==> config.mk <==
export PLATFORM = ihp-sg13g2
export DESIGN_NAME = access_anomaly_monitor
export DESIGN_NICKNAME = d
export VERILOG_FILES = /design/src/rtl/access_anomaly_monitor.sv
export SDC_FILE = /design/constraint.sdc
export NUM_CORES = 1
export LEC_CHECK = 0
export BUFFER_PORTS_ARGS = -buffer_cell sg13g2_buf_2
export CAP_MARGIN = 20
export CORE_MARGIN = 25
export CORE_UTILIZATION = 66
export DETAILED_ROUTE_END_ITERATION = 12
export GPL_TIMING_DRIVEN = 0
export HOLD_SLACK_MARGIN = 0.12
export PLACE_DENSITY = 0.85
export SLEW_MARGIN = 10
export SYNTH_ARGS = -nofsm -noshare
export SYNTH_HDL_FRONTEND = slang
export SYNTH_SLANG_ARGS = --single-unit
==> constraint.sdc <==
create_clock -name clk -period 5.8 [get_ports clk]
set_clock_uncertainty 0.05 [all_clocks]
set_input_delay 1.45 -clock clk [delete_from_list [all_inputs] [get_ports clk]]
set_output_delay 1.45 -clock clk [all_outputs]
set_load 0.01 [all_outputs]
==> src/rtl/access_anomaly_monitor.sv <==
// access_anomaly_monitor: stamps each access event with a free-running timestamp,
// tags it with burst-rate and novel-pairing features, and queues the tagged record
// in a small FIFO drained by a valid/ready consumer.
module access_anomaly_monitor #(
    parameter int USER_W     = 4,
    parameter int RES_W      = 4,
    parameter int TS_W       = 16,
    parameter int WINDOW     = 16,
    parameter int BURST_TH   = 3,
    parameter int FIFO_DEPTH = 8,
    parameter int CNT_W      = 4
) (
    input  logic              clk,
    input  logic              rst,
    input  logic              evt_valid,
    input  logic [USER_W-1:0] user_id,
    input  logic [RES_W-1:0]  resource_id,
    output logic              out_valid,
    input  logic              out_ready,
    output logic [TS_W-1:0]   out_ts,
    output logic [USER_W-1:0] out_user,
    output logic [RES_W-1:0]  out_res,
    output logic [1:0]        out_flag,
    output logic              alert,
    output logic [7:0]        overflow_cnt
);

    localparam int NUSERS = 1 << USER_W;
    localparam int NRES   = 1 << RES_W;
    localparam int EP_W   = (WINDOW > 1) ? $clog2(WINDOW) : 1;
    localparam int PTR_W  = (FIFO_DEPTH > 1) ? $clog2(FIFO_DEPTH) : 1;
    localparam int REC_W  = TS_W + USER_W + RES_W + 2;

    localparam logic [EP_W-1:0]  EP_LAST   = EP_W'(WINDOW - 1);
    localparam logic [CNT_W-1:0] CNT_MAX   = {CNT_W{1'b1}};
    localparam logic [CNT_W:0]   BURST_LIM = (CNT_W + 1)'(BURST_TH);
    localparam logic [PTR_W:0]   FIFO_FULL = (PTR_W + 1)'(FIFO_DEPTH);

    logic [TS_W-1:0]   tsCount_q, tsCount_d;
    logic [EP_W-1:0]   epoch_q, epoch_d;
    logic [CNT_W-1:0]  userCnt_q [NUSERS];
    logic [NRES-1:0]   seenMap_q [NUSERS];
    logic [REC_W-1:0]  fifoMem_q [FIFO_DEPTH];
    logic [PTR_W-1:0]  wrPtr_q, wrPtr_d;
    logic [PTR_W-1:0]  rdPtr_q, rdPtr_d;
    logic [PTR_W:0]    fifoCount_q, fifoCount_d;
    logic              alert_q, alert_d;
    logic [7:0]        overflow_q, overflow_d;

    logic              epochLast;
    logic [CNT_W:0]    cntPlusOne;
    logic [1:0]        evtFlags;
    logic              fifoFull;
    logic              popFire;
    logic              pushFire;
    logic              dropFire;
    logic [REC_W-1:0]  headRec;

    // Feature extraction for the incoming event, judged against pre-update state
    always_comb begin
        epochLast   = (epoch_q == EP_LAST);
        cntPlusOne  = {1'b0, userCnt_q[user_id]} + {{CNT_W{1'b0}}, 1'b1};
        evtFlags[0] = (cntPlusOne > BURST_LIM);
        evtFlags[1] = ~seenMap_q[user_id][resource_id];
        fifoFull    = (fifoCount_q == FIFO_FULL);
        popFire     = out_valid && out_ready;
        pushFire    = evt_valid && (!fifoFull || popFire);
        dropFire    = evt_valid && fifoFull && !popFire;
    end

    // Next-state for timestamp, epoch, FIFO bookkeeping, alert and overflow count
    always_comb begin
        tsCount_d   = tsCount_q + 1'b1;
        epoch_d     = epochLast ? '0 : epoch_q + 1'b1;
        wrPtr_d     = pushFire ? wrPtr_q + 1'b1 : wrPtr_q;
        rdPtr_d     = popFire ? rdPtr_q + 1'b1 : rdPtr_q;
        fifoCount_d = fifoCount_q;
        if (pushFire && !popFire) begin
            fifoCount_d = fifoCount_q + 1'b1;
        end else if (popFire && !pushFire) begin
            fifoCount_d = fifoCount_q - 1'b1;
        end
        alert_d    = pushFire && (evtFlags != 2'b00);
        overflow_d = (dropFire && overflow_q != 8'hFF) ? overflow_q + 1'b1 : overflow_q;
    end

    // Scalar state registers with synchronous reset
    always_ff @(posedge clk) begin
        if (rst) begin
            tsCount_q   <= '0;
            epoch_q     <= '0;
            wrPtr_q     <= '0;
            rdPtr_q     <= '0;
            fifoCount_q <= '0;
            alert_q     <= 1'b0;
            overflow_q  <= '0;
        end else begin
            tsCount_q   <= tsCount_d;
            epoch_q     <= epoch_d;
            wrPtr_q     <= wrPtr_d;
            rdPtr_q     <= rdPtr_d;
            fifoCount_q <= fifoCount_d;
            alert_q     <= alert_d;
            overflow_q  <= overflow_d;
        end
    end

    // Per-user saturating counters; the epoch-end clear takes priority over an increment
    always_ff @(posedge clk) begin
        if (rst || epochLast) begin
            for (int u = 0; u < NUSERS; u++) begin
                userCnt_q[u] <= '0;
            end
        end else if (evt_valid && userCnt_q[user_id] != CNT_MAX) begin
            userCnt_q[user_id] <= userCnt_q[user_id] + 1'b1;
        end
    end

    // Pairing bitmaps remember every user/resource combination seen since reset, dropped or not
    always_ff @(posedge clk) begin
        if (rst) begin
            for (int u = 0; u < NUSERS; u++) begin
                seenMap_q[u] <= '0;
            end
        end else if (evt_valid) begin
            seenMap_q[user_id][resource_id] <= 1'b1;
        end
    end

    // Record storage; contents are don't-care until written, occupancy tracks validity
    always_ff @(posedge clk) begin
        if (!rst && pushFire) begin
            fifoMem_q[wrPtr_q] <= {tsCount_q, user_id, resource_id, evtFlags};
        end
    end

    // Head record presented to the consumer, forced to zero while the FIFO is empty
    always_comb begin
        headRec      = fifoMem_q[rdPtr_q];
        out_valid    = (fifoCount_q != '0);
        out_ts       = '0;
        out_user     = '0;
        out_res      = '0;
        out_flag     = '0;
        if (out_valid) begin
            out_ts   = headRec[REC_W-1 -: TS_W];
            out_user = headRec[RES_W+2 +: USER_W];
            out_res  = headRec[2 +: RES_W];
            out_flag = headRec[1:0];
        end
        alert        = alert_q;
        overflow_cnt = overflow_q;
    end

endmodule

==> results of run 1 <==
[worst paths after layout]
kind	to	startpoint	cells after the start
min reg2reg	seenMap_q[9][7]	seenMap_q[9][7]	2
min	seenMap_q[9][7]	seenMap_q[9][7]	2
max reg2reg	fifoMem_q[3][10]	fifoCount_q[1]	13
max	fifoMem_q[1][1]	user_id[0]	17
[area by class of cell]
| cell class | count | area, µm² | share of cell area, % |
|---|---|---|---|
| Tie cell | 570 | 4140 | 6.92 |
| Inverter | 13 | 70.8 | 0.118 |
| Multi-Input combinational cell | 1395 | 19000 | 31.7 |
| Buffer | 257 | 2680 | 4.47 |
| Timing Repair Buffer | 211 | 1600 | 2.67 |
| Sequential cell | 570 | 27900 | 46.7 |
| Clock buffer | 98 | 4420 | 7.40 |
[layer usage]
layer / GRT usage [%] / share of wire (%)
Metal4: 1.14 / 6.3
Metal3: 19.6 / 41
Metal5: 0.0225 / 0.29
Metal2: 33.3 / 52
[worst max-delay path: cells and delay by family]
family | cells | cell delay, ns
multiplexers | 1 | 0.30
buffers and inverters | 11 | 2.64
AO/OA/AOI/OAI | 5 | 0.74
[cells in the mapped netlist, drive strengths merged]
cell	instances	area [µm²]
nand3	23	209
dfrbpq	570	27900
or4	1	14.5
xor2	19	276
nand4	6	65.3
a21o	2	25.4
o21ai	297	2690
xnor2	15	218
or2	4	36.3
and4	2	29.0
a221oi	8	116
mux2	248	4500
nand2b	306	2780
nor2	61	450
inv	13	70.8
nor4	4	43.5
buf	257	2680
and2	69	626
nand3b	1	12.7
nor3	8	79.8
a21oi	51	463
a22oi	5	54.2
nor2b	25	234
nand2	95	693
and3	6	76.2
mux4	139	5300
tiehi	1	7.26
[cells by family after synthesis]
| family | share of synthesized area [%] |
|---|---|
| DFF | 56.2 |
| xor gates and xnor gates | 0.994 |
| and+or+nand+nor | 10.8 |
| other | 0.0146 |
| AOI/OAI and AO/OA | 6.75 |
| buffers and inverters | 5.53 |
| muxes | 19.7 |
[power breakdown]
group | switching [mW] | internal, mW
Clock | 1.21 | 2.44
Sequential | 0.0459 | 5.49
Combinational | 0.298 | 0.276
Total | 1.56 | 8.21
[registers in the layout, indices dropped and copies added (netlist names), 3 cells and up, named ones only]
signal,count
fifoCount_q,4
wrPtr_q,3
userCnt_q,64
overflow_cnt,8
tsCount_q,16
fifoMem_q,208
rdPtr_q,3
seenMap_q,256
epoch_q,4
==> flow_summary_export.csv, run 1 <==
group,metric,value,unit
final_layout,final_util,80.3,%
final_layout,design_area,59800,µm²
place,port_buffers,37,
floorplan,num_rows,72,
clock_network,cts.sinks,570,
clock_network,clk_latency,0.43,ns
final_layout,nets,3119,
drt,metal3_length,44400,µm
drt,wl_metal4,6840,µm
floorplan,tapCellCount,0,
clock_network,htree_levels,4,
timing,slew_viol_final,0,
synthesis,syn_area,49700,µm²
floorplan,die_h,324,µm
final_layout,syn_to_final_growth,20.4,%
setup_path,crit_chain,"buf_8 -> buf_16 -> buf_1 -> buf_8 -> buf_1 -> buf_8 -> buf_1 -> buf_8 -> buf_1 -> mux4_1 -> o21ai_1 -> a22oi_1 -> a221oi_1 -> a21oi_1 -> buf_2 -> buf_1 -> o21ai_1",
drt,drt_iter0_markers,1542,
final_layout,drive_gt1_share,8.64,%
final_layout,final_cell_mix,"570 x dfrbpq_1, 570 x tiehi, 306 x nand2b_1",
timing,holdWs,0.235,ns
timing,worst_pin_slew,0.596,ns
final_layout,antenna_cells,0,
setup_path,worstPathMaxFanout,8,
clock_network,cts_hold_buffers,0,
timing,hold_viol_final,0,
synthesis,ys_ff_latch,570,
setup_path,ff2ff_setup_slack,3.52,ns
final_layout,fin_cells,3114,
clock_network,clock_path_buffers,3,
synthesis,ys_warn_count,1,
power,ir_drop,4530,µV
floorplan,top_level_ports,48,
timing,min_period,4.95,ns
place,dp_slack,0.562,ns
power,leakagePower,1390,nW
clock_network,cts_root_buf,"buf_8",
power,powerDensity,163,nW/µm²
drt,wl_per_cell,34.7,µm
global_route,gr-total-overflow,0,
worst_hold_path,hold_path_class,"reg2reg",
setup_path,worstPathRequired,6.02,ns
clock_network,cts_resized,0,
floorplan,die_w,324,µm
synthesis,synth_cell_type_count,36,
setup_path,start_kind,"primary input",
setup_path,critPathSlowestCell,"buf_1",
drt,first_pass_iters,5,
drt,vias,19838,
place,placed_area,55400,µm²
timing,setup_viol,0,
timing,period_share,85.3,%
power,total_power,9.77,mW
floorplan,core_region_area,74500,µm²
drt,routedLengthmetal2,56700,µm
global_route,grt_start_max_net_pins,17,
setup_path,cp.arrival,5.17,ns
place,dp.cells,3016,
clock_network,cts_tree,"done",
synthesis,netlist_instances,2236,
drt,vias_per_cell,6.37,
setup_path,critPathMaxStageDelay,0.47,ns
clock_network,path_clk_slew,0.03,ns
timing,relSlewSlack,76.2,%
global_route,grt_pass1_wl,161000,µm
drt,ant_nets,0,
place,gp_congestion,0.569,
floorplan,dieArea,105000,µm²
timing,fin_tns_setup,0,ns
timing,drv_fanout,1,
run,max-cap-violations,0,
timing,grt_setup_unrepaired,"no",
floorplan,start_util,66.7,%
clock_network,numCtsBuffers,89,
drt,drc,0,
global_route,grt_usage,13.1,%
drt,finalWirelength,108000,µm
setup_path,path_class,"in2reg",
synthesis,seq_area_frac_synth,56.2,%
final_layout,n_fill_cell,2511,
setup_path,endpoint_kind,"flop",
setup_path,critPathMostFrequentCell,"buf_1",
global_route,antenna_found_initial,0,
run_status,status,"finished, violations left",
run_status,violations,"fanout limit",
place,hpwl,81200,µm
synthesis,syn_area_per_cell,22.2,µm²
clock_network,postCtsSetupBuffers,0,
timing,fmax,202,MHz
timing,final.setup.worst_slack,0.854,ns
global_route,grt_pass1_vias,20229,
(Power assumes the default switching activity.)
==> run 2: changes to the inputs <==
- ABC_AREA: not set -> 1
- CORE_UTILIZATION: 66 -> 67
- PLACE_DENSITY: 0.85 -> 0.86
==> run 2 against run 1 <==
  * The flow still finishes with violations (fanout limit)
  * Flip-flop and latch count stayed put
  * Sequential power grew 1%
  * Count of clock-buffer cells in the layout unchanged
  * First-iteration DRC count increased by 79%
  * Power up 3.2%
  * Core utilization is 1.9 points higher
  * Critical endpoint is now alert
  * Largest cell class unchanged
  * Highest routed layer unchanged
==> flow_summary_export.csv, run 2 <==
group,metric,value,unit
power,total_power,10.1,mW
global_route,grt_start_max_net_pins,17,
power,ir_drop,6410,µV
setup_path,worstPathMaxFanout,8,
floorplan,dieArea,107000,µm²
run,max-cap-violations,0,
synthesis,synth_top_cell_area_share,54.5,%
run_status,status,"finished, violations left",
setup_path,critPathSlowestCell,"buf_1",
global_route,grt_use_metal2,38.5,%
synthesis,ys_ff_latch,570,
place,placed_area,57300,µm²
setup_path,worstPathRequired,6.01,ns
setup_path,cp.arrival,4.38,ns
timing,relSlewSlack,82.6,%
clock_network,postCtsSetupBuffers,0,
place,gp_congestion,0.528,
worst_hold_path,min_path_cells,2,
place,port_buffers,38,
synthesis,synth_commonest_cells,"963 x nand2_1, 593 x o21ai_1, 570 x dfrbpq_1, 380 x inv_1, 294 x nor2_1",
global_route,grt_pass1_vias,25465,
global_route,gr-total-overflow,0,
final_layout,final_cell_mix,"963 x nand2_1, 593 x o21ai_1, 570 x dfrbpq_1, 570 x tiehi, 403 x buf_1",
global_route,grt_usage,15.5,%
synthesis,synth_most_common_cell,"nand2_1",
clock_network,path_clk_slew,0.02,ns
timing,grt_setup_unrepaired,"no",
synthesis,synth_area_leaders,"dfrbpq_1 54%, nand2_1 14%, o21ai_1 10%, nor2_1 4.2%, inv_1 4.0%",
timing,slew_viol_final,0,
timing,fmax,240,MHz
synthesis,syn_area,51300,µm²
worst_hold_path,min_from,"seenMap_q[10][1]",
timing,worst_pin_slew,0.436,ns
floorplan,die_w,327,µm
final_layout,top_register,"seenMap_q",
clock_network,cts_tree,"done",
timing,drv_fanout,1,
final_layout,antenna_cells,0,
clock_network,clk_latency,0.42,ns
drt,drt_iter0_markers,2765,
global_route,metal3_usage,22.6,%
final_layout,syn_to_final_growth,20.4,%
synthesis,ys_warn_count,1,
final_layout,drive_gt1_share,5.93,%
floorplan,tapCellCount,0,
clock_network,cts.sinks,570,
global_route,grt_pass1_wl,190000,µm
drt,wl_per_cell,29.0,µm
synthesis,ys.flop_type,"dfrbpq_1",
timing,fin_tns_setup,0,ns
clock_network,numCtsBuffers,89,
final_layout,final_util,82.2,%
timing,min_period,4.17,ns
setup_path,path_class,"in2reg",
synthesis,syn_area_per_cell,14.6,µm²
floorplan,die_h,327,µm
floorplan,num_rows,72,
final_layout,reg.largest.list,"seenMap_q: 256 flops, fifoMem_q: 208 flops, userCnt_q: 64 flops",
final_layout,mostFrequentLayoutCell,"nand2_1",
clock_network,htree_levels,4,
setup_path,critPathMostFrequentCell,"nand2_1",
global_route,use_metal4,2.56,%
global_route,grt.busiest_layer,"Metal2",
clock_network,cts_resized,0,
drt,vias,26931,
place,hpwl,98200,µm
setup_path,worst_r2r_endpoint,"fifoMem_q[5][8]",
timing,period_share,71.9,%
setup_path,endpoint_kind,"flop",
drt,finalWirelength,129000,µm
final_layout,design_area,61700,µm²
timing,setup_viol,0,
setup_path,ff2ff_setup_slack,3.61,ns
worst_hold_path,min_to,"seenMap_q[10][1]",
synthesis,synth_cell_type_count,31,
drt,drc,0,
setup_path,crit_chain,"buf_8 -> inv_4 -> nor2_2 -> buf_4 -> buf_1 -> buf_4 -> buf_1 -> buf_2 -> buf_1 -> nand2_1 -> nand2_1 -> nor2_1 -> nor2_1 -> nor2_1 -> nand2_1 -> nand2_1 -> nand2_1 -> nor2_1 -> nor2b_1 -> nor2_1 -> nand2_1 -> buf_2 -> buf_1 -> a21oi_1",
clock_network,cts_hold_buffers,0,
final_layout,nets,4443,
worst_hold_path,hold_path_class,"reg2reg",
clock_network,cts_root_buf,"buf_8",
setup_path,r2r_cells,15,
floorplan,core_region_area,75100,µm²
clock_network,clock_path_buffers,3,
timing,hold_viol_final,0,
setup_path,crit_buf_inv,10,
setup_path,start_kind,"primary input",
run_status,violations,"fanout limit",
synthesis,netlist_instances,3517,
drt,ant_nets,0,
synthesis,yosysTopAreaCell,"dfrbpq_1",
setup_path,r2r_start,"fifoCount_q[2]",
power,powerDensity,163,nW/µm²
drt,vias_per_cell,6.07,
power,leakagePower,1220,nW
floorplan,top_level_ports,48,
global_route,antenna_found_initial,0,
floorplan,start_util,68.3,%
synthesis,seq_area_frac_synth,54.5,%
setup_path,crit_family,"buffers and inverters",
final_layout,largest_reg_flops,256,
setup_path,critPathMaxStageDelay,0.35,ns
drt,first_pass_iters,5,
[run 2: cell types whose count changed in the layout (fill, tap and decap cells not counted), moves of 19 or more]
cell,before,now
inv_1,13,380
o21ai_1,297,593
buf_1,304,403
nand2_1,94,963
a22oi_1,5,58
mux2_1,248,25
mux4_1,139,0
nor2_1,59,294
nor3_1,7,29
buf_8,24,5
a21oi_1,51,108
nand2b_1,306,29
nand3_1,23,116
and2_1,69,15
[run 2: cell type report]
class / count / area, µm²
buffer: 287 / 2490
fill: 2964 / 13400
sequential: 570 / 27900
clock buffer: 98 / 4420
inverter: 397 / 2200
multi-input combinational: 2262 / 18700
tie: 570 / 4140
timing repair buffer: 254 / 1910
[run 2: layer usage]
layer / vias to the layer above / wire (µm)
Metal1: 12827 / -
Metal2: 12198 / 59000
Metal3: 1827 / 52000
Metal4: 79 / 16900
Metal5: - / 718
[run 2: worst max-delay path by stage]
stage / startpoint / to / slack [ns] / cells past startpoint
final: user_id[0] / alert / 1.63 / 24
after global routing: user_id[0] / alert / 1.46 / 24
after CTS: user_id[0] / alert / 1.75 / 24
after detailed placement: user_id[0] / alert / 1.27 / 24
after global placement: user_id[0] / alert / 2.23 / 18
after floorplan: user_id[1] / userCnt_q[0][1] / 2.93 / 17
[run 2: power breakdown]
group	internal, mW	switching, mW
registers	5.56	0.0587
clock network	2.44	1.21
logic	0.243	0.571
total	8.24	1.84
[run 2: kinds of logic (layout without fill, tap and decap cells)]
family | count (synthesis) | count (layout) | synth area share, %
and+or+nand+nor | 1468 | 1468 | 21.6
AOI/OAI and AO/OA | 764 | 764 | 13.8
buffers and inverters | 684 | 1036 | 9.15
DFF | 570 | 570 | 54.5
muxes | 25 | 25 | 0.885
xor gates and xnor gates | 5 | 5 | 0.142
other | 1 | 570 | 0.0142
[run 2: worst reg2reg max path: stages, from the launching register on]
cell and delay [ns]:
dfrbpq_1 0.17, buf_2 0.09, nor3_1 0.18, nand3_1 0.14, and2_1 0.14, inv_1 0.07
nor2_1 0.06, inv_1 0.05, nor2_1 0.08, nand2_1 0.09, buf_2 0.11, buf_2 0.10
buf_1 0.22, buf_4 0.18, buf_1 0.22, o21ai_1 0.12
[run 2: through the flow]
stage | hold slack (ns) | cells | worst slack, ns
finish | 0.236 | 4438 | 1.63
global route | 0.241 | 4438 | 1.46
CTS | 0.230 | 4438 | 1.75
detailed placement | 0.229 | 4340 | 1.27
global placement | 0.210 | 4124 | 2.23
floorplan | 0.195 | 4086 | 2.93
==> run 3: changes to the inputs <==
- ABC_AREA: 1 -> 0
- CORE_UTILIZATION: 67 -> 56
- PLACE_DENSITY: 0.86 -> 0.77
- clock period: 5.8 -> 3.7 ns (I/O delays scaled with it)
==> run 3 against run 2 <==
  * The flow finishes with violations (fanout limit, setup timing)
  * Non-clock buffer count fell by 73
  * Wire length is 17% lower
  * Die area grew 13%
  * Highest routed layer unchanged
==> flow_summary_export.csv, run 3 (synthesized netlist as in run 1, its figures left out) <==
group,metric,value,unit
run_status,status,"finished, violations left",
run_status,violations,"fanout limit, setup timing",
power,ir_drop,5510,µV
timing,fmax,270,MHz
final_layout,drive_gt1_share,8.86,%
floorplan,dieArea,121000,µm²
final_layout,fin_cells,3114,
setup_path,start_kind,"primary input",
global_route,antenna_found_initial,0,
floorplan,top_level_ports,48,
setup_path,worstPathRequired,3.83,ns
final_layout,largest_reg_flops,256,
clock_network,cts_root_buf,"buf_16",
final_layout,syn_to_final_growth,20.5,%
clock_network,numCtsBuffers,89,
drt,drt_iter0_markers,1133,
global_route,grt_usage,11.4,%
drt,ant_nets,0,
timing,drv_fanout,1,
global_route,grt_pass1_vias,20198,
setup_path,cp.arrival,3.84,ns
place,port_buffers,37,
timing,min_period,3.71,ns
final_layout,top_register,"seenMap_q",
floorplan,die_w,348,µm
timing,relSlewSlack,75.6,%
power,total_power,15.3,mW
timing,slew_viol_final,0,
power,leakagePower,2170,nW
drt,finalWirelength,107000,µm
run,max-cap-violations,0,
place,hpwl,81800,µm
clock_network,cts_tree,"done",
floorplan,start_util,56.7,%
clock_network,postCtsSetupBuffers,0,
global_route,grt_start_max_net_pins,17,
clock_network,cts_hold_buffers,0,
timing,setup_viol,1,
timing,grt_setup_unrepaired,"no",
drt,first_pass_iters,5,
clock_network,clk_latency,0.36,ns
global_route,grt_pass1_wl,159000,µm
timing,hold_viol_final,0,
floorplan,tapCellCount,0,
clock_network,htree_levels,4,
floorplan,num_rows,78,
clock_network,clock_path_buffers,3,
drt,vias,19501,
final_layout,antenna_cells,0,
setup_path,endpoint_kind,"flop",
final_layout,reg.largest.list,"seenMap_q: 256 flops, fifoMem_q: 208 flops, userCnt_q: 64 flops",
place,dp.cells,3016,
drt,wl_per_cell,34.4,µm
drt,vias_per_cell,6.26,
final_layout,final_cell_mix,"570 x dfrbpq_1, 570 x tiehi, 306 x nand2b_1",
timing,final.setup.worst_slack,-0.00937,ns
timing,holdWs,0.231,ns
timing,worst_pin_slew,0.613,ns
place,gp_congestion,0.493,
clock_network,path_clk_slew,0.03,ns
final_layout,nets,3119,
floorplan,die_h,348,µm
place,dp_slack,-0.980,ns
global_route,gr-total-overflow,0,
worst_hold_path,hold_path_class,"reg2reg",
floorplan,core_region_area,87600,µm²
clock_network,cts_resized,6,
setup_path,path_class,"in2reg",
timing,period_share,100,%
drt,drc,0,
clock_network,cts.sinks,570,
power,powerDensity,256,nW/µm²
setup_path,worstPathMaxFanout,8,
[run 3: cell types whose count changed in the layout (fill, tap and decap cells not counted), sizes merged, moves of 223 or more]
cell	before	now
mux2	25	248
o21ai	593	297
inv	397	13
nand2	965	95
nand2b	29	306
nor2	299	61
[run 3: area by class of cell]
type                            instances  area (µm²)
Fill cell                            3737       27700
Buffer                                257        2680
Inverter                               13        70.8
Timing Repair Buffer                  211        1620
Sequential cell                       570       27900
Multi-Input combinational cell       1395       19000
Clock buffer                           98        4450
Tie cell                              570        4140
[run 3: critical path: stages]
cell and delay, ns:
buf_8 0.09, buf_16 0.09, buf_2 0.21, buf_8 0.15, buf_4 0.19, buf_8 0.13
buf_2 0.26, buf_8 0.15, buf_1 0.26, mux4_1 0.31, o21ai_1 0.17, a22oi_1 0.10
a221oi_1 0.16, a21oi_1 0.15, buf_2 0.15, buf_1 0.17, o21ai_1 0.15
[run 3: routing by layer]
layer,vias up,GRT usage [%],wire length (µm)
Metal1,9555,-,-
Metal4,13,0.702,5510
Metal3,698,17.7,45700
Metal5,-,0,75
Metal2,9235,28.5,55900
[run 3: final timing paths]
kind	from	end	slack, ns	cells past startpoint
setup / recovery	user_id[0]	fifoMem_q[6][1]	-0.009	17
hold / removal	fifoMem_q[6][4]	fifoMem_q[6][4]	0.23	2
setup reg to reg	fifoCount_q[2]	fifoMem_q[7][17]	1.38	13
hold reg to reg	fifoMem_q[6][4]	fifoMem_q[6][4]	0.23	2
[run 3: power breakdown]
part / internal (mW) / total [mW] / switching, mW
logic: 0.432 / 0.893 / 0.461
clock network: 3.84 / 5.73 / 1.89
registers: 8.61 / 8.68 / 0.0647
[run 3: metrics by stage]
stage | TNS [ns] | util [%] | instance area, µm²
floorplan | 0 | - | 53800
global placement | 0 | 61.8 | 54100
detailed placement | -144.74 | 63.2 | 55400
CTS | 0 | 68.3 | 59800
global route | 0 | 68.3 | 59900
finish | -0.00937 | 68.3 | 59900
